[src/rtl/pmc_ac_serial_pkg.sv]
// Shared types and register-map helpers for the analog-configuration serial bank.
// The CTRL and STATUS words sit directly above the shadow bank.

package pmc_ac_serial_pkg;

    typedef enum logic [1:0] {
        StIdle,
        StLoad,
        StShift,
        StStrobe
    } ser_state_e;

    localparam int unsigned CtrlApplyBit  = 0;
    localparam int unsigned StatusBusyBit = 0;
    localparam int unsigned StatusDoneBit = 1;

    function automatic int unsigned ctrl_idx(input int unsigned num_regs);
        return num_regs;
    endfunction

    function automatic int unsigned status_idx(input int unsigned num_regs);
        return num_regs + 1;
    endfunction

endpackage

[src/rtl/pmc_ac_serial_if.sv]
// Ibex-style data-bus bundle between a core (master) and the config bank (slave).

interface pmc_ac_serial_if;
    import pmc_ac_serial_pkg::*;

    logic        req;
    logic        we;
    logic [3:0]  be;
    logic [31:0] addr;
    logic [31:0] wdata;
    logic        gnt;
    logic        rvalid;
    logic [31:0] rdata;

    modport master (
        output req, we, be, addr, wdata,
        input  gnt, rvalid, rdata
    );

    modport slave (
        input  req, we, be, addr, wdata,
        output gnt, rvalid, rdata
    );

endinterface

[src/rtl/pmc_ac_serializer.sv]
// Snapshots the shadow bank, shifts it MSB-first into the analog chain, then pulses the
// latch strobe. The committed copy on res_o is updated in one step on strobe entry.

module pmc_ac_serializer
    import pmc_ac_serial_pkg::*;
#(
    parameter int unsigned NUM_REGS = 4,
    parameter int unsigned CLK_DIV  = 2
) (
    input  logic                     clk,
    input  logic                     rst_n,
    input  logic                     start_i,
    input  logic [NUM_REGS*32-1:0]   shadow_i,
    output logic [NUM_REGS*32-1:0]   res_o,
    output logic                     ser_clk_o,
    output logic                     ser_data_o,
    output logic                     ser_load_o,
    output logic                     busy_o,
    output logic                     done_o
);

    localparam int unsigned N    = NUM_REGS * 32;
    localparam int unsigned CntW = $clog2(N);
    localparam int unsigned DivW = (CLK_DIV > 1) ? $clog2(CLK_DIV) : 1;

    localparam logic [DivW-1:0] DivLast = DivW'(CLK_DIV - 1);
    localparam logic [CntW-1:0] CntTop  = CntW'(N - 1);

    ser_state_e      state_q;
    logic [CntW-1:0] cnt_q;
    logic [DivW-1:0] div_q;
    logic [N-1:0]    snap_q;
    logic [N-1:0]    res_q;
    logic            ser_clk_q;
    logic            ser_data_q;
    logic            ser_load_q;
    logic            busy_q;

    always_ff @(posedge clk or negedge rst_n) begin
        if (!rst_n) begin
            state_q    <= StIdle;
            cnt_q      <= '0;
            div_q      <= '0;
            snap_q     <= '0;
            res_q      <= '0;
            ser_clk_q  <= 1'b0;
            ser_data_q <= 1'b0;
            ser_load_q <= 1'b0;
            busy_q     <= 1'b0;
        end else begin
            unique case (state_q)
                StIdle: begin
                    if (start_i) begin
                        state_q <= StLoad;
                        busy_q  <= 1'b1;
                    end
                end
                StLoad: begin
                    snap_q     <= shadow_i;
                    cnt_q      <= CntTop;
                    div_q      <= '0;
                    ser_clk_q  <= 1'b0;
                    ser_data_q <= shadow_i[N-1];
                    state_q    <= StShift;
                end
                StShift: begin
                    if (div_q == DivLast) begin
                        div_q <= '0;
                        if (!ser_clk_q) begin
                            ser_clk_q <= 1'b1;
                        end else begin
                            // End of a bit's high phase: advance or commit.
                            ser_clk_q <= 1'b0;
                            if (cnt_q == '0) begin
                                ser_data_q <= 1'b0;
                                ser_load_q <= 1'b1;
                                res_q      <= snap_q;
                                state_q    <= StStrobe;
                            end else begin
                                cnt_q      <= cnt_q - CntW'(1);
                                ser_data_q <= snap_q[cnt_q - CntW'(1)];
                            end
                        end
                    end else begin
                        div_q <= div_q + DivW'(1);
                    end
                end
                StStrobe: begin
                    if (div_q == DivLast) begin
                        div_q      <= '0;
                        ser_load_q <= 1'b0;
                        busy_q     <= 1'b0;
                        state_q    <= StIdle;
                    end else begin
                        div_q <= div_q + DivW'(1);
                    end
                end
                default: state_q <= StIdle;
            endcase
        end
    end

    // Asserted in the last strobe cycle so STATUS.done sets on the same edge busy drops.
    assign done_o     = (state_q == StStrobe) && (div_q == DivLast);
    assign res_o      = res_q;
    assign ser_clk_o  = ser_clk_q;
    assign ser_data_o = ser_data_q;
    assign ser_load_o = ser_load_q;
    assign busy_o     = busy_q;

endmodule

[src/rtl/pmc_ac_serial.sv]
// Analog-configuration register bank: bus decode, byte-enabled shadow words, CTRL/STATUS
// and read mux; serialisation of the committed configuration is delegated to the serializer.

module pmc_ac_serial
    import pmc_ac_serial_pkg::*;
#(
    parameter int unsigned NUM_REGS = 4,
    parameter int unsigned CLK_DIV  = 2,
    parameter int unsigned ADDR_W   = 8
) (
    input  logic                   clk,
    input  logic                   rst_n,
    pmc_ac_serial_if.slave         bus_io,
    output logic [NUM_REGS*32-1:0] res_o,
    output logic                   ser_clk_o,
    output logic                   ser_data_o,
    output logic                   ser_load_o,
    output logic                   busy_o
);

    localparam int unsigned CtrlIdx   = ctrl_idx(NUM_REGS);
    localparam int unsigned StatusIdx = status_idx(NUM_REGS);

    logic [NUM_REGS-1:0][31:0] shadow_q, shadow_d;
    logic                      done_q, done_d;
    logic                      rvalid_q;
    logic [31:0]               rdata_q, rdata_d;
    logic [31:0]               rd_val;
    logic [31:0]               word_idx;
    logic                      wr, is_ctrl, is_status;
    logic                      start, done_clr, ser_done, busy;

    assign word_idx  = 32'(bus_io.addr[ADDR_W-1:2]);
    assign wr        = bus_io.req & bus_io.we;
    assign is_ctrl   = (word_idx == CtrlIdx);
    assign is_status = (word_idx == StatusIdx);
    assign start     = wr & is_ctrl & bus_io.be[0] & bus_io.wdata[CtrlApplyBit];
    assign done_clr  = wr & is_status & bus_io.be[0] & bus_io.wdata[StatusDoneBit];

    if (ADDR_W < 32) begin : g_unused_addr_hi
        logic unused_addr_hi;
        assign unused_addr_hi = ^bus_io.addr[31:ADDR_W];
    end
    logic unused_addr_lo;
    assign unused_addr_lo = ^bus_io.addr[1:0];

    always_comb begin
        shadow_d = shadow_q;
        for (int unsigned k = 0; k < NUM_REGS; k++) begin
            if (wr && (word_idx == k)) begin
                for (int unsigned b = 0; b < 4; b++) begin
                    if (bus_io.be[b]) shadow_d[k][8*b +: 8] = bus_io.wdata[8*b +: 8];
                end
            end
        end
    end

    // Set wins over a simultaneous W1C.
    always_comb begin
        done_d = done_q;
        if (done_clr) done_d = 1'b0;
        if (ser_done) done_d = 1'b1;
    end

    always_comb begin
        rd_val = '0;
        for (int unsigned k = 0; k < NUM_REGS; k++) begin
            if (word_idx == k) rd_val = shadow_q[k];
        end
        if (is_status) begin
            rd_val[StatusBusyBit] = busy;
            rd_val[StatusDoneBit] = done_q;
        end
        rdata_d = (bus_io.req && !bus_io.we) ? rd_val : '0;
    end

    always_ff @(posedge clk or negedge rst_n) begin
        if (!rst_n) begin
            shadow_q <= '0;
            done_q   <= 1'b0;
            rvalid_q <= 1'b0;
            rdata_q  <= '0;
        end else begin
            shadow_q <= shadow_d;
            done_q   <= done_d;
            rvalid_q <= bus_io.req;
            rdata_q  <= rdata_d;
        end
    end

    assign bus_io.gnt    = bus_io.req;
    assign bus_io.rvalid = rvalid_q;
    assign bus_io.rdata  = rdata_q;

    pmc_ac_serializer #(
        .NUM_REGS (NUM_REGS),
        .CLK_DIV  (CLK_DIV)
    ) u_serializer (
        .clk        (clk),
        .rst_n      (rst_n),
        .start_i    (start),
        .shadow_i   (shadow_q),
        .res_o      (res_o),
        .ser_clk_o  (ser_clk_o),
        .ser_data_o (ser_data_o),
        .ser_load_o (ser_load_o),
        .busy_o     (busy),
        .done_o     (ser_done)
    );

    assign busy_o = busy;

endmodule

[src/flat_wrapper.sv]
// flat-port wrapper written by rule: the top's interface ports become plain ports
module pmc_ac_serial_flat import pmc_ac_serial_pkg::*;
#(
    parameter int unsigned NUM_REGS = 4,
    parameter int unsigned CLK_DIV  = 2,
    parameter int unsigned ADDR_W   = 8
)
  (clk, rst_n, res_o, ser_clk_o, ser_data_o, ser_load_o, busy_o, bus_io_req, bus_io_we, bus_io_be, bus_io_addr, bus_io_wdata, bus_io_gnt, bus_io_rvalid, bus_io_rdata);
  pmc_ac_serial_if bus_io_i ();
  input  logic clk;
  input  logic rst_n;
  output logic [NUM_REGS*32-1:0] res_o;
  output logic ser_clk_o;
  output logic ser_data_o;
  output logic ser_load_o;
  output logic busy_o;
  input wire logic [$bits(bus_io_i.req)-1:0] bus_io_req;
  input wire logic [$bits(bus_io_i.we)-1:0] bus_io_we;
  input wire logic [$bits(bus_io_i.be)-1:0] bus_io_be;
  input wire logic [$bits(bus_io_i.addr)-1:0] bus_io_addr;
  input wire logic [$bits(bus_io_i.wdata)-1:0] bus_io_wdata;
  output wire logic [$bits(bus_io_i.gnt)-1:0] bus_io_gnt;
  output wire logic [$bits(bus_io_i.rvalid)-1:0] bus_io_rvalid;
  output wire logic [$bits(bus_io_i.rdata)-1:0] bus_io_rdata;
  assign bus_io_i.req = bus_io_req;
  assign bus_io_i.we = bus_io_we;
  assign bus_io_i.be = bus_io_be;
  assign bus_io_i.addr = bus_io_addr;
  assign bus_io_i.wdata = bus_io_wdata;
  assign bus_io_gnt = bus_io_i.gnt;
  assign bus_io_rvalid = bus_io_i.rvalid;
  assign bus_io_rdata = bus_io_i.rdata;
  pmc_ac_serial #(.NUM_REGS(NUM_REGS), .CLK_DIV(CLK_DIV), .ADDR_W(ADDR_W)) u_core (.clk(clk), .rst_n(rst_n), .bus_io(bus_io_i), .res_o(res_o), .ser_clk_o(ser_clk_o), .ser_data_o(ser_data_o), .ser_load_o(ser_load_o), .busy_o(busy_o));
endmodule
[config.mk]
export PLATFORM = asap7
export DESIGN_NAME = pmc_ac_serial_flat
export DESIGN_NICKNAME = d
export VERILOG_FILES = /design/src/rtl/pmc_ac_serial_pkg.sv /design/src/rtl/pmc_ac_serial_if.sv /design/src/rtl/pmc_ac_serializer.sv /design/src/rtl/pmc_ac_serial.sv /design/src/flat_wrapper.sv
export SDC_FILE = /design/constraint.sdc
export NUM_CORES = 1
export LEC_CHECK = 0
export BUFFER_PORTS_ARGS = -buffer_cell BUFx2_ASAP7_75t_R
export CORE_UTILIZATION = 29
export CORNER = BC
export DETAILED_ROUTE_END_ITERATION = 6
export GPL_TIMING_DRIVEN = 0
export HOLD_SLACK_MARGIN = 12.0
export PLACE_DENSITY = 0.57
export SLEW_MARGIN = 25
export SYNTH_ARGS = -nofsm -noshare
export SYNTH_HDL_FRONTEND = slang
export SYNTH_SLANG_ARGS = --single-unit
[constraint.sdc]
# times in ps, capacitances in fF
create_clock -name clk -period 240 [get_ports clk]
set_input_delay 24 -clock clk [delete_from_list [all_inputs] [get_ports clk]]
set_output_delay 24 -clock clk [all_outputs]
set_load 0.5 [all_outputs]
-- After elaboration in Yosys (flattened, before gate mapping)
Cells that the tools add are included.
- add/subtract/negate cells: 2
- $lt $le $gt $ge: 1
- equal/unequal tests: 14
- muxes and demuxes: 36
- bitwise logic cells: 7
- reduce and logical (&&, ||, !) cells: 39
- operators by type and width (cell ; count):
    $mux W32 ; 5
    $reduce_and A2 Y1 ; 17
    $logic_not A32 Y1 ; 1
    $mux W7 ; 3
    $mux W1 ; 14
    $pmux W7 S2 ; 1
    $eq A6 B2 Y1 const B ; 2
    $eq A6 B3 Y1 const B ; 2
    $mux W2 ; 6
    $ne A2 B2 Y1 const B ; 5
    $pmux W1 S2 ; 5
    $reduce_and A5 Y1 ; 2
    $reduce_bool A2 Y1 ; 5
    $lt A7 B8 Y1 const B ; 1
    $pmux W2 S4 ; 1
    $reduce_and A4 Y1 ; 2
    $and A1 B1 Y1 ; 7
    $bmux W1 S7 ; 1
    $logic_not A7 Y1 ; 1
    $sub A7 B1 Y7 const B ; 1
    $eq A6 B1 Y1 const B ; 1
    $logic_and A1 B1 Y1 ; 6
    $reduce_and A3 Y1 ; 2
    $eq A2 B2 Y1 const B ; 2
    other kinds (6) ; 6
- register bits after elaboration: 432
- input bits: 72
- word-level logic and storage cells: 127

-- Depth between registers and ports, before layout
Gate-level depths: netlist (run 1).
- word-level depth: 7
- mapped depth: 10
- gate-level depth less buffers: 7

-- By module
From an unflattened synthesis (run 1), not the netlist that was laid out.
- cells, all modules: 2101
- area total of the unflattened synthesis: 309.533 um^2
- by module, submodules not included (module ; times used ; cells an instance ; area each (um^2) ; sequential area each (um^2)):
    pmc_ac_serializer ; 1 ; 1329 ; 191.975 ; 102.352
    pmc_ac_serial ; 1 ; 772 ; 117.559 ; 61.411

-- Worst setup path after synthesis (run 1)
OpenSTA, ideal clock, no wires.
- path type: register to register
- start point: reg u_core.u_serializer.cnt_q[0]
- end point: reg u_core.u_serializer.res_q[111] (netlist: u_core.u_serializer.res_o[111])
- library setup time: 14.6 ps
- arrival: 219.0 ps
- required time: 225.4 ps
- setup slack: 6.4 ps
- cell stages (with the launch flop): 11
- period minus slack after synthesis: 233.6 ps
- path through: DFFASRHQNx1 BUFx3 AND3x4 AND3x2 AND2x4 NAND2x2 NOR2x2 BUFx3 BUFx4f NAND2x1 OA21x2
- cells in the longest elaborated chain, start to end: 2
- RTL lines (element ; line ; text):
    start, declared ; pmc_ac_serializer.sv:30 ; logic [CntW-1:0] cnt_q;
    start signal, assigned ; pmc_ac_serializer.sv:60 ; cnt_q <= CntTop;
    start signal, assigned ; pmc_ac_serializer.sv:80 ; cnt_q <= cnt_q - CntW'(1);
    $logic_not A7 Y1 ; pmc_ac_serializer.sv:74 ; if (cnt_q == '0) begin
    $reduce_and A4 Y1 (no source line) ; n/a ;
    end signal, assigned ; pmc_ac_serializer.sv:77 ; res_q <= snap_q;
    end, declared ; pmc_ac_serializer.sv:33 ; logic [N-1:0] res_q;
Every way passes these cells.
A chain may end at the register's enable or synchronous reset.

-- Worst setup path in the final report (run 1)
- start point: reg u_core.u_serializer.cnt_q[1]
- end point: reg u_core.u_serializer.ser_data_q (netlist: u_core.u_serializer.ser_data_o)
- cells in the longest elaborated chain, start to end: 7
- RTL lines (element ; line ; text):
    $sub A7 B1 Y7 ; pmc_ac_serializer.sv:81 ; ser_data_q <= snap_q[cnt_q - CntW'(1)];
    $bmux W1 S7 ; pmc_ac_serializer.sv:81 ;
    $mux W1 (implied by the code) ; pmc_ac_serializer.sv:81 ;
    $mux W1 * ; pmc_ac_serializer.sv:74 ;
    $mux W1 * ; pmc_ac_serializer.sv:69 ; if (!ser_clk_q) begin
    $mux W1 * ; pmc_ac_serializer.sv:67 ; if (div_q == DivLast) begin
    $pmux W1 S2 * ; pmc_ac_serializer.sv:51 ; unique case (state_q)
    end signal, assigned ; pmc_ac_serializer.sv:63 ; ser_data_q <= shadow_i[N-1];
    end signal, assigned ; pmc_ac_serializer.sv:81 ;
    end, declared ; pmc_ac_serializer.sv:35 ; logic ser_data_q;
Mark *: on every way between the ends. The rest lies on a longest branch, timed or not. The select of a mux whose other input is x is not followed.

==> impl_table.tex, run 1 <==
\begin{tabular}{lr}
\hline
Metric & Value \\
\hline
\multicolumn{2}{l}{\textbf{Placed design}} \\
\quad Count of port buffers added during placement & 209 \\
\quad RePlAce Congestion & 0.6260 \\
\quad Dpl hpwl & 7541 um \\
\quad Post-detailed-placement cell area & 350.6 um\^{}2 \\
\multicolumn{2}{l}{\textbf{Setup path}} \\
\quad Stage delay of the slowest cell on the critical path & 44 ps \\
\quad Series of cell instances along the critical path & BUFx6f -> BUFx2 -> BUFx2 -> AOI221x1 -> AO32x1 -> AO211x2 -> AO221x1 -> AO221x1 \\
\quad R2R Setup Slk & -9 ps \\
\quad Setup Crit Path Kind & register to register \\
\quad Launching point of the worst reg2reg path & u\_core.u\_serializer.cnt\_q[1] \\
\quad CP Max Fanout & 10 \\
\quad WP data required & 306 ps \\
\quad Critical-path top delay cell & DFFASRHQNx1 \\
\quad Arrival time reported for the critical path endpoint & 315 ps \\
\quad FF-to-FF path depth & 8 \\
\quad Depth of the critical timing path with buffers and inverters included & 8 \\
\quad Endpoint of the lowest-slack register-to-register path & u\_core.u\_serializer.ser\_data\_o \\
\quad Crit path launch type & register \\
\quad Category of cells accounting for the largest share of critical-path delay & compound AO/OA/AOI/OAI gates \\
\quad Critical path capture point type & register \\
\quad Buffers \& Inverters on Critical Path & 3 \\
\multicolumn{2}{l}{\textbf{STA}} \\
\quad Worst slack on hold paths & 17.00 ps \\
\quad Number of failing setup endpoints in the final timing report & 84 \\
\quad Headroom to the max-slew limit & 0.3983 \\
\quad FMAX & 4013 MHz \\
\quad Maximum clock skew at final layout & 7.404 ps \\
\quad Number of slew-limit violations in the final report & 0 \\
\quad Number of failing hold endpoints at the final stage & 0 \\
\quad Worst setup margin & -9.200 ps \\
\quad Transition time at the pin with the least slew margin & 192.6 ps \\
\quad Setup repair after global routing missed its margin & yes \\
\quad Minimum period implied by the final worst setup slack & 249.2 ps \\
\quad Part of the cycle the worst path needs & 1.038 \\
\multicolumn{2}{l}{\textbf{Global routing}} \\
\quad Global-route layer with the greatest usage & M2 \\
\quad M4 Resource Use GR & 0.01942 \\
\quad M2 Use GR & 0.2372 \\
\quad Gr ovfl total & 0 \\
\quad Wire length of the first global-routing pass & 13480 um \\
\quad Maximum number of pins on one net before global-route repair & 95 \\
\quad M3 track demand over resource in global routing & 0.1876 \\
\quad Via count of the first global-routing pass & 19830 \\
\quad Global-route usage over all layers & 0.09424 \\
\multicolumn{2}{l}{\textbf{Synth}} \\
\quad Most used standard cells in the synthesized netlist & DFFASRHQNx1, NAND2x1, OA21x2 \\
\quad Yosys Warn Count & 1 \\
\quad Yosys top cell area share & 0.5351 \\
\quad Cell with the most instances after synthesis & DFFASRHQNx1 \\
\quad Library cell occupying the most area in the post-synthesis netlist & DFFASRHQNx1 \\
\quad Count of cell types in the netlist & 41 \\
\quad Async set or reset register ratio after synthesis & 1.000 \\
\quad Cell types occupying the most area after synthesis & DFFASRHQNx1, OA21x2, NAND2x1 \\
\quad Cell area after synthesis & 306.0 um\^{}2 \\
\quad Post-synthesis sequential element count & 432 \\
\quad Top flip-flop cell by instance count after synthesis & DFFASRHQNx1 \\
\quad Sequential area share after synthesis & 0.5351 \\
\quad Average footprint of a synthesized cell & 0.1533 um\^{}2 \\
\quad Number of instances in the synthesized netlist & 1996 \\
\multicolumn{2}{l}{\textbf{CTS}} \\
\quad Number of buffers on the longest clock path & 3 \\
\quad H-tree lvl count & 1 \\
\quad TritonCTS clock tree & done \\
\quad Cts bufs inserted & 23 \\
\quad Sink Count & 432 \\
\quad Clock tree root buffer cell & BUFx8 \\
\quad Skew-Pair Late Insertion Delay & 72 ps \\
\quad Clock transition at the registers of the reported paths & 15 ps \\
\multicolumn{2}{l}{\textbf{Worst hold path}} \\
\quad Kind of path behind the tightest hold check & primary input to register \\
\quad Hold Path Depth & 6 \\
\quad Startpoint of the worst hold path & bus\_io\_wdata[10] \\
\quad Min-Delay Endpoint & u\_core.shadow\_q[10] \\
\multicolumn{2}{l}{\textbf{Cells and area}} \\
\quad Diode count & 0 \\
\quad Area of combinational cells with multiple inputs & 123.6 um\^{}2 \\
\quad Nets@finish & 3003 \\
\quad Fraction of final layout cells with drive strength greater than 1 & 0.3726 \\
\quad Storage cell area & 163.8 um\^{}2 \\
\quad Synthesis-to-layout area growth & 26.58\% \\
\quad Total of fill cells in the finished design & 5354 \\
\quad Final instance area & 387.4 um\^{}2 \\
\multicolumn{2}{l}{\textbf{Detailed routing}} \\
\quad Post-detailed-route DRC marker count & 0 \\
\quad Initial drt markers & 628 \\
\quad Detailed Route WL & 9637 um \\
\quad Post-route antenna net violation count & 0 \\
\quad Routed wirelength normalized by instance count & 2.967 um \\
\quad Total number of vias & 23220 \\
\quad Number of optimization iterations in the first detailed-route pass & 4 \\
\quad Average vias per placed instance & 7.150 \\
\multicolumn{2}{l}{\textbf{Power and ir drop}} \\
\quad Ratio of total power to cell area & 19960 nW/um\^{}2 \\
\quad Highest ir drop seen on vdd & 8.016 mV \\
\quad LEAKAGE & 216.9 nW \\
\multicolumn{2}{l}{\textbf{Die}} \\
\quad \# rows & 120 \\
\quad Die boundary height & 34.49 um \\
\quad Top Ports & 238 \\
\quad Starting utilization of the core area & 0.2910 \\
\quad Core box area & 1052 um\^{}2 \\
\quad Die Span X & 34.49 um \\
\quad Die Outline Area & 1189 um\^{}2 \\
\multicolumn{2}{l}{\textbf{Run status}} \\
\quad Failing checks & setup timing \\
\quad Run status & complete, but fails checks \\
\multicolumn{2}{l}{\textbf{Job}} \\
\quad Maximum capacitance violations & 0 \\
\hline
\end{tabular}
worst max-delay path by stage:
| stage | from | endpoint | slack (ps) |
|---|---|---|---|
| 2_1_floorplan | u_core.u_serializer.cnt_q[0] | u_core.u_serializer.res_o[111] | 6 |
| 3_3_place_gp | rst_n | u_core.u_serializer.res_o[121] | -382 |
| 3_5_place_dp | u_core.u_serializer.state_q[1] | u_core.u_serializer.res_o[69] | -51 |
| 4_1_cts | u_core.u_serializer.cnt_q[1] | u_core.u_serializer.res_o[63] | -8 |
| 5_1_grt | u_core.u_serializer.cnt_q[0] | u_core.u_serializer.res_o[34] | -13 |
| 6_report | u_core.u_serializer.cnt_q[1] | u_core.u_serializer.ser_data_o | -9 |
state kept, by name, indices dropped and copies added, names as in the netlist, 2 cells and up:
register,count
u_core.bus_io.rdata,32
u_core.shadow_q,128
u_core.u_serializer.cnt_q,7
u_core.u_serializer.res_o,128
u_core.u_serializer.snap_q,128
u_core.u_serializer.state_q,2
placed cells by master, fill, tap and decap left out, types with 60 or more instances in the layout:
cell           n
AND3x1       142
DFFASRHQNx1  432
AOI21x1      157
NOR2x1        60
OR3x1         66
BUFx2        532
NAND2x1      241
OA21x2       247
INVx1        206
TIEHIx1      432
OA22x2        63
AO21x1        65
routing by layer:
| layer | wire length [um] | part of all wire | up-vias |
|---|---|---|---|
| M3 | 4613 | 0.48 | 1511 |
| M2 | 3925 | 0.41 | 13440 |
| M7 | 0 | 0 | - |
| M6 | 0 | 0 | 0 |
| M1 | - | - | 8071 |
| M5 | 249 | 0.026 | 0 |
| M4 | 849 | 0.088 | 203 |
cells by family after synthesis:
| group | after synthesis | synth area share |
|---|---|---|
| xor+xnor | 6 | 0.003144 |
| flops | 432 | 0.5351 |
| other cells | 1 | 0.0001429 |
| buf+inv | 352 | 0.06565 |
| compound gates | 595 | 0.2194 |
| simple gates | 610 | 0.1766 |
through the flow:
stage	total power [W]	TNS [ps]	setup slack [ps]	instances	utilization
finish	0.007732	-304.7	-9.200	3248	0.3684
global route	0.007927	-812.0	-12.78	3248	0.3684
CTS	0.007593	-367.7	-8.362	3226	0.3637
detailed placement	0.005415	-4920	-50.69	2942	0.3334
global placement	0.005438	-155074	-382.2	2937	0.3318
floorplan	0.004734	0	6.357	2427	-
power by group:
group | switching (W) | internal (W)
Clock | 0.00100 | 0.000989
Sequential | 0.000361 | 0.00247
Combinational | 0.00146 | 0.00144
Total | 0.00283 | 0.00491
layout make-up:
class	count	area share
plain buffers	139	0.03745
repair buffers	480	0.1003
well taps	301	0.02266
flip-flops and latches	432	0.4227
multi-input cells	1211	0.3191
inverters	212	0.02424
tie cells	432	0.04878
clock buffers	31	0.02119
clock inverters	10	0.003613
repair_timing:
action | 4_1_cts | 5_1_grt
setup endpoints to repair | 131 | 131
pin swaps | 6 | 8
endpoints found under the hold margin | 297 | 56
resized for setup | 108 | 45
gates cloned | 5 | 5
hold buffers | 223 | 5
setup buffers | 15 | 13
tightest hold or removal path, stage by stage:
cell and delay (ps):
BUFx2 11, BUFx2 12, BUFx2 12, BUFx2 12, BUFx2 15, OA21x2 17
(Power assumes the default switching activity.)
==> run 2: changes to the inputs <==
Settings changed: CORE_ASPECT_RATIO set to 0.9, HOLD_SLACK_MARGIN 12.0 to 3.0.
==> run 2 against run 1 <==
Against the previous run: largest cell class unchanged; the flow still finishes with violations (setup timing); highest routed layer is now M7; largest power group unchanged; clock skew up 4.7 ps; fmax shrank 0.41%; design area is 0.19% lower.
==> impl_table.tex, run 2 (same netlist as run 1, synthesis figures left out) <==
\begin{tabular}{lr}
\hline
Metric & Value \\
\hline
\multicolumn{2}{l}{\textbf{Global routing}} \\
\quad Maximum number of pins on one net before global-route repair & 85 \\
\quad Global-route usage over all layers & 0.09401 \\
\quad Wire length of the first global-routing pass & 13430 um \\
\quad Via count of the first global-routing pass & 19850 \\
\quad Gr ovfl total & 0 \\
\multicolumn{2}{l}{\textbf{CTS}} \\
\quad Cts bufs inserted & 26 \\
\quad TritonCTS clock tree & done \\
\quad Skew-Pair Late Insertion Delay & 83 ps \\
\quad H-tree lvl count & 1 \\
\quad Clock tree root buffer cell & BUFx8 \\
\quad Clock transition at the registers of the reported paths & 16 ps \\
\quad Number of buffers on the longest clock path & 3 \\
\quad Sink Count & 432 \\
\multicolumn{2}{l}{\textbf{Cells and area}} \\
\quad Most frequent cells in the layout & BUFx2, DFFASRHQNx1, TIEHIx1 \\
\quad Synthesis-to-layout area growth & 26.34\% \\
\quad Fraction of final layout cells with drive strength greater than 1 & 0.3698 \\
\quad Utilization of the core after routing & 0.3707 \\
\quad Diode count & 0 \\
\quad Most common library cell in the layout ignoring fill and taps & BUFx2 \\
\quad Nets@finish & 2989 \\
\multicolumn{2}{l}{\textbf{STA}} \\
\quad Number of failing hold endpoints at the final stage & 0 \\
\quad Part of the cycle the worst path needs & 1.043 \\
\quad Transition time at the pin with the least slew margin & 223.7 ps \\
\quad Maximum clock skew at final layout & 12.07 ps \\
\quad Minimum period implied by the final worst setup slack & 250.2 ps \\
\quad FMAX & 3996 MHz \\
\quad Setup repair after global routing missed its margin & yes \\
\quad Worst setup margin & -10.23 ps \\
\quad Headroom to the max-slew limit & 0.3009 \\
\quad Post-Route Setup TNS & -401.0 ps \\
\quad Number of failing setup endpoints in the final timing report & 94 \\
\quad Number of slew-limit violations in the final report & 0 \\
\multicolumn{2}{l}{\textbf{Detailed routing}} \\
\quad Routed wirelength normalized by instance count & 2.995 um \\
\quad Detailed Route WL & 9644 um \\
\quad Post-detailed-route DRC marker count & 0 \\
\quad Post-route antenna net violation count & 0 \\
\quad Total number of vias & 23500 \\
\quad Initial drt markers & 635 \\
\quad Average vias per placed instance & 7.298 \\
\quad Number of optimization iterations in the first detailed-route pass & 4 \\
\multicolumn{2}{l}{\textbf{Setup path}} \\
\quad Arrival time reported for the critical path endpoint & 315 ps \\
\quad WP data required & 305 ps \\
\quad Endpoint of the lowest-slack register-to-register path & u\_core.u\_serializer.res\_o[80] \\
\quad Crit path launch type & register \\
\quad CP Max Fanout & 8 \\
\quad FF-to-FF path depth & 11 \\
\quad Depth of the critical timing path with buffers and inverters included & 11 \\
\quad Buffers \& Inverters on Critical Path & 4 \\
\quad Series of cell instances along the critical path & BUFx6f -> AND3x4 -> AND3x4 -> AND2x4 -> NAND2x2 -> NOR2x2 -> BUFx12f -> BUFx6f -> BUFx12f -> NAND2x1 -> OA21x2 \\
\quad Capture point of the critical path & u\_core.u\_serializer.res\_o[80] \\
\quad Critical Path Source & u\_core.u\_serializer.cnt\_q[1] \\
\quad Setup Crit Path Kind & register to register \\
\quad R2R Setup Slk & -10 ps \\
\quad Critical path capture point type & register \\
\quad Category of cells accounting for the largest share of critical-path delay & simple AND/OR/NAND/NOR gates \\
\quad Launching point of the worst reg2reg path & u\_core.u\_serializer.cnt\_q[1] \\
\quad Critical-path top delay cell & DFFASRHQNx1 \\
\quad Stage delay of the slowest cell on the critical path & 43 ps \\
\multicolumn{2}{l}{\textbf{Job}} \\
\quad Maximum capacitance violations & 0 \\
\multicolumn{2}{l}{\textbf{Placed design}} \\
\quad RePlAce Congestion & 0.6178 \\
\quad Dpl hpwl & 7529 um \\
\quad Count of port buffers added during placement & 209 \\
\multicolumn{2}{l}{\textbf{Die}} \\
\quad Die Span X & 36.24 um \\
\quad \# rows & 113 \\
\quad Die Outline Area & 1189 um\^{}2 \\
\quad Die boundary height & 32.82 um \\
\quad Core box area & 1043 um\^{}2 \\
\quad Starting utilization of the core area & 0.2934 \\
\quad Top Ports & 238 \\
\multicolumn{2}{l}{\textbf{Power and ir drop}} \\
\quad Ratio of total power to cell area & 20590 nW/um\^{}2 \\
\quad Highest ir drop seen on vdd & 12.15 mV \\
\quad LEAKAGE & 215.8 nW \\
\multicolumn{2}{l}{\textbf{Worst hold path}} \\
\quad Kind of path behind the tightest hold check & primary input to register \\
\multicolumn{2}{l}{\textbf{Run status}} \\
\quad Failing checks & setup timing \\
\quad Run status & complete, but fails checks \\
\hline
\end{tabular}
-- run 2: final cells by class --
cell class	instances	area, um^2
Sequential cell	432	163.8
Tie cell	432	18.90
Fill cell	5311	656.2
Buffer	137	13.60
Clock inverter	15	2.683
Clock buffer	33	9.083
Tap cell	283	8.252
Inverter	212	9.360
Timing Repair Buffer	465	37.46
Multi-Input combinational cell	1211	123.6
-- run 2: layer usage --
metal | routed length, um | share of wire | track usage
M6 | 3 | 0.00031 | 0.0003628
M7 | 6 | 0.00062 | 0.0005610
M4 | 920 | 0.095 | 0.02462
M2 | 4078 | 0.42 | 0.2477
M3 | 4376 | 0.45 | 0.1758
M5 | 258 | 0.027 | 0.01369
-- run 2: where the power goes --
group / leakage (nW) / internal [W] / switching [W]
registers: 47.4 / 0.00248 / 0.000366
clock network: 10.4 / 0.00113 / 0.00110
logic: 158 / 0.00144 / 0.00145
-- run 2: how the worst min path moves through the flow --
| stage | from | slack (ps) | cells past startpoint | to |
|---|---|---|---|---|
| detailed placement | rst_n | 23 | 1 | u_core.bus_io.rdata[12] |
| global placement | bus_io_req | 33 | 1 | u_core.bus_io.rvalid |
| floorplan | rst_n | 7 | 0 | u_core.bus_io.rdata[0] |
| CTS | bus_io_addr[6] | 3 | 5 | u_core.u_serializer.state_q[0] |
| finish | bus_io_wdata[0] | 8 | 5 | u_core.shadow_q[64] |
| global route | bus_io_wdata[0] | 5 | 5 | u_core.shadow_q[64] |
-- run 2: per-stage QoR --
stage	area, um^2	std cells	worst slack (ps)	hold slack [ps]	power (W)
finish	386.6	3220	-10.23	8.125	0.007961
detailed placement	350.4	2925	-45.11	22.58	0.005409
CTS	379.7	3188	-5.214	3.249	0.007720
floorplan	324.9	2427	6.357	7.097	0.004734
global placement	348.4	2919	-401.4	33.35	0.005435
global route	386.6	3220	-19.37	4.774	0.008171
-- run 2: worst reg2reg max path, stage delays in order (launching register included) --
cell and delay, ps:
DFFASRHQNx1 43, BUFx6f 16, AND3x4 19, AND3x4 22, AND2x4 17, NAND2x2 12, NOR2x2 18, BUFx12f 20
BUFx6f 29, BUFx12f 14, NAND2x1 9, OA21x2 18
-- run 2: repair_timing --
action,in CTS,in global routing
setup buffers,5,30
pin swaps,0,4
resized for setup,49,80
endpoints found under the setup margin,130,130
hold endpoints to repair,260,0
hold buffers,209,0
cloned,1,6
==> run 3: changes to the inputs <==
Clock period 240 ps to 230 ps, I/O delays scaled along.
==> run 3 against run 2 <==
Against the previous run: the run still ends with setup timing unresolved; setup slack got worse by 9.6 ps; sequential cell count is the same; design area hardly changed; combinational power is 2% higher; largest power group is now sequential cells.
==> impl_table.tex, run 3 (same netlist as run 1, synthesis figures left out) <==
\begin{tabular}{lr}
\hline
Metric & Value \\
\hline
\multicolumn{2}{l}{\textbf{Run status}} \\
\quad Run status & complete, but fails checks \\
\quad Failing checks & setup timing \\
\multicolumn{2}{l}{\textbf{STA}} \\
\quad Headroom to the max-slew limit & 0.3921 \\
\quad Maximum clock skew at final layout & 8.396 ps \\
\quad Transition time at the pin with the least slew margin & 194.5 ps \\
\quad Minimum period implied by the final worst setup slack & 249.8 ps \\
\quad Number of failing setup endpoints in the final timing report & 128 \\
\quad Setup repair after global routing missed its margin & yes \\
\quad Number of slew-limit violations in the final report & 0 \\
\quad Worst setup margin & -19.81 ps \\
\quad Part of the cycle the worst path needs & 1.086 \\
\quad Number of failing hold endpoints at the final stage & 0 \\
\quad FMAX & 4003 MHz \\
\multicolumn{2}{l}{\textbf{Setup path}} \\
\quad Stage delay of the slowest cell on the critical path & 42 ps \\
\quad Critical-path top delay cell & DFFASRHQNx1 \\
\quad CP Max Fanout & 6 \\
\quad Crit path launch type & register \\
\quad WP data required & 291 ps \\
\quad Setup Crit Path Kind & register to register \\
\quad Arrival time reported for the critical path endpoint & 311 ps \\
\quad Series of cell instances along the critical path & BUFx6f -> AND3x4 -> AND3x4 -> AND2x4 -> NAND2x2 -> NOR2x2 -> BUFx6f -> BUFx12f -> NAND2x1 -> OA21x2 \\
\quad Critical path capture point type & register \\
\multicolumn{2}{l}{\textbf{Power and ir drop}} \\
\quad Fraction of power consumed by the clock network & 0.286 \\
\quad Highest ir drop seen on vdd & 9.240 mV \\
\quad LEAKAGE & 216.9 nW \\
\quad Net switching power & 0.002978 W \\
\quad Switching share of power & 0.3590 \\
\quad Comb power frac & 0.357 \\
\quad Fraction of power consumed by sequential logic & 0.357 \\
\quad Internal cell power & 0.005315 W \\
\quad Ratio of total power to cell area & 21430 nW/um\^{}2 \\
\multicolumn{2}{l}{\textbf{Detailed routing}} \\
\quad Average vias per placed instance & 7.318 \\
\quad Total M3 wirelength after detailed routing & 4415 um \\
\quad Post-detailed-route DRC marker count & 0 \\
\quad Post-route antenna net violation count & 0 \\
\quad Detailed Route WL & 9782 um \\
\quad Initial drt markers & 653 \\
\quad Detail Route M4 WL & 1023 um \\
\quad Number of optimization iterations in the first detailed-route pass & 4 \\
\quad Sum of routed wire segments on M2 & 4106 um \\
\quad Routed wirelength normalized by instance count & 3.040 um \\
\quad Total number of vias & 23550 \\
\multicolumn{2}{l}{\textbf{CTS}} \\
\quad Number of buffers on the longest clock path & 3 \\
\quad Skew-Pair Late Insertion Delay & 77 ps \\
\quad Cts bufs inserted & 26 \\
\quad Clock tree root buffer cell & BUFx8 \\
\quad H-tree lvl count & 1 \\
\quad Sink Count & 432 \\
\quad TritonCTS clock tree & done \\
\quad Clock transition at the registers of the reported paths & 15 ps \\
\multicolumn{2}{l}{\textbf{Worst hold path}} \\
\quad Kind of path behind the tightest hold check & primary input to asynchronous set/reset pin \\
\multicolumn{2}{l}{\textbf{Cells and area}} \\
\quad Utilization of the core after routing & 0.3710 \\
\quad Synthesis-to-layout area growth & 26.44\% \\
\quad Diode count & 0 \\
\quad Nets@finish & 2988 \\
\quad Post-Layout Cell Count & 3218 \\
\quad Most frequent cells in the layout & BUFx2, DFFASRHQNx1, TIEHIx1 \\
\quad Most common library cell in the layout ignoring fill and taps & BUFx2 \\
\quad Fraction of final layout cells with drive strength greater than 1 & 0.3663 \\
\quad Total of fill cells in the finished design & 5233 \\
\multicolumn{2}{l}{\textbf{Die}} \\
\quad Starting utilization of the core area & 0.2934 \\
\quad \# rows & 113 \\
\quad Die Outline Area & 1189 um\^{}2 \\
\quad Top Ports & 238 \\
\quad Die boundary height & 32.82 um \\
\quad Core box area & 1043 um\^{}2 \\
\quad Die Span X & 36.24 um \\
\multicolumn{2}{l}{\textbf{Global routing}} \\
\quad Wire length of the first global-routing pass & 13550 um \\
\quad Gr ovfl total & 0 \\
\quad Maximum number of pins on one net before global-route repair & 90 \\
\quad Via count of the first global-routing pass & 19610 \\
\quad Global-route usage over all layers & 0.09544 \\
\multicolumn{2}{l}{\textbf{Placed design}} \\
\quad Count of port buffers added during placement & 209 \\
\quad RePlAce Congestion & 0.6211 \\
\quad Placed cell count & 2924 \\
\quad Dpl hpwl & 7524 um \\
\multicolumn{2}{l}{\textbf{Job}} \\
\quad Maximum capacitance violations & 0 \\
\hline
\end{tabular}
==> run 3: path summary, 6_finish.rpt <==
check	start	to	slack (ps)	cells after the start
worst max-delay path	u_core.u_serializer.cnt_q[1]	u_core.u_serializer.res_o[99]	-20	10
worst min-delay path	rst_n	u_core.bus_io.rdata[12]	3	5
worst max register to register	u_core.u_serializer.cnt_q[1]	u_core.u_serializer.res_o[99]	-20	10
worst min register to register	u_core.done_q	u_core.done_q	38	1
max in group asynchronous	rst_n	u_core.u_serializer.res_o[94]	35	8
min in group clk	bus_io_wdata[0]	u_core.shadow_q[32]	10	5
==> run 3: cell type report <==
class	instances	area [um^2]	share of cell area
tie cells	432	18.90	0.04883
flip-flops and latches	432	163.8	0.4232
clock buffers	39	10.26	0.02653
well taps	283	8.252	0.02133
inverters	212	9.346	0.02415
repair buffers	462	37.66	0.09732
clock inverters	8	1.283	0.003316
multi-input cells	1211	123.0	0.3178
plain buffers	139	14.51	0.03749
==> run 3: routing by layer <==
layer | GRT usage | vias to the layer above | share of wire
M5 | 0.01410 | 0 | 0.024
M4 | 0.02722 | 209 | 0.10
M3 | 0.1776 | 1710 | 0.45
M1 | - | 8044 | -
M6 | 0 | 0 | 0
M7 | 0 | - | 0
M2 | 0.2509 | 13590 | 0.42
==> run 3: power by group through the flow <==
stage	registers [W]	logic, W	clock network, W
6_report	0.00296	0.00296	0.00237
5_1_grt	0.00297	0.00305	0.00249
4_1_cts	0.00296	0.00291	0.00240
3_5_place_dp	0.00300	0.00264	0
3_3_place_gp	0.00305	0.00262	0
2_1_floorplan	0.00290	0.00204	0
==> run 3: critical path: cells and delay by family (launching register included) <==
kind	cells	cell delay [ps]
AO/OA/AOI/OAI	1	18
flip-flops	1	42
buffers and inverters	3	58
AND/OR/NAND/NOR	6	99
==> run 3: metrics by stage <==
stage	area [um^2]	setup WS [ps]	hold WS [ps]	setup TNS (ps)	power, W
3_3_place_gp	348.4	-403.5	32.46	-162916	0.005671
6_report	387.0	-19.81	3.333	-1818	0.008293
5_1_grt	387.0	-23.48	3.769	-2408	0.008514
4_1_cts	384.4	-14.31	3.154	-1080	0.008272
3_5_place_dp	350.1	-59.85	30.74	-6126	0.005646
2_1_floorplan	324.9	0.1065	6.097	0	0.004940
==> run 3: what timing repair did <==
action                                  4_1_cts  5_1_grt
hold buffers                                210        1
endpoints found under the hold margin       250        2
cloned                                       10        5
endpoints found under the setup margin      132      134
setup buffers                                16        5
resized for setup                           119       22
pin swaps                                     3        2
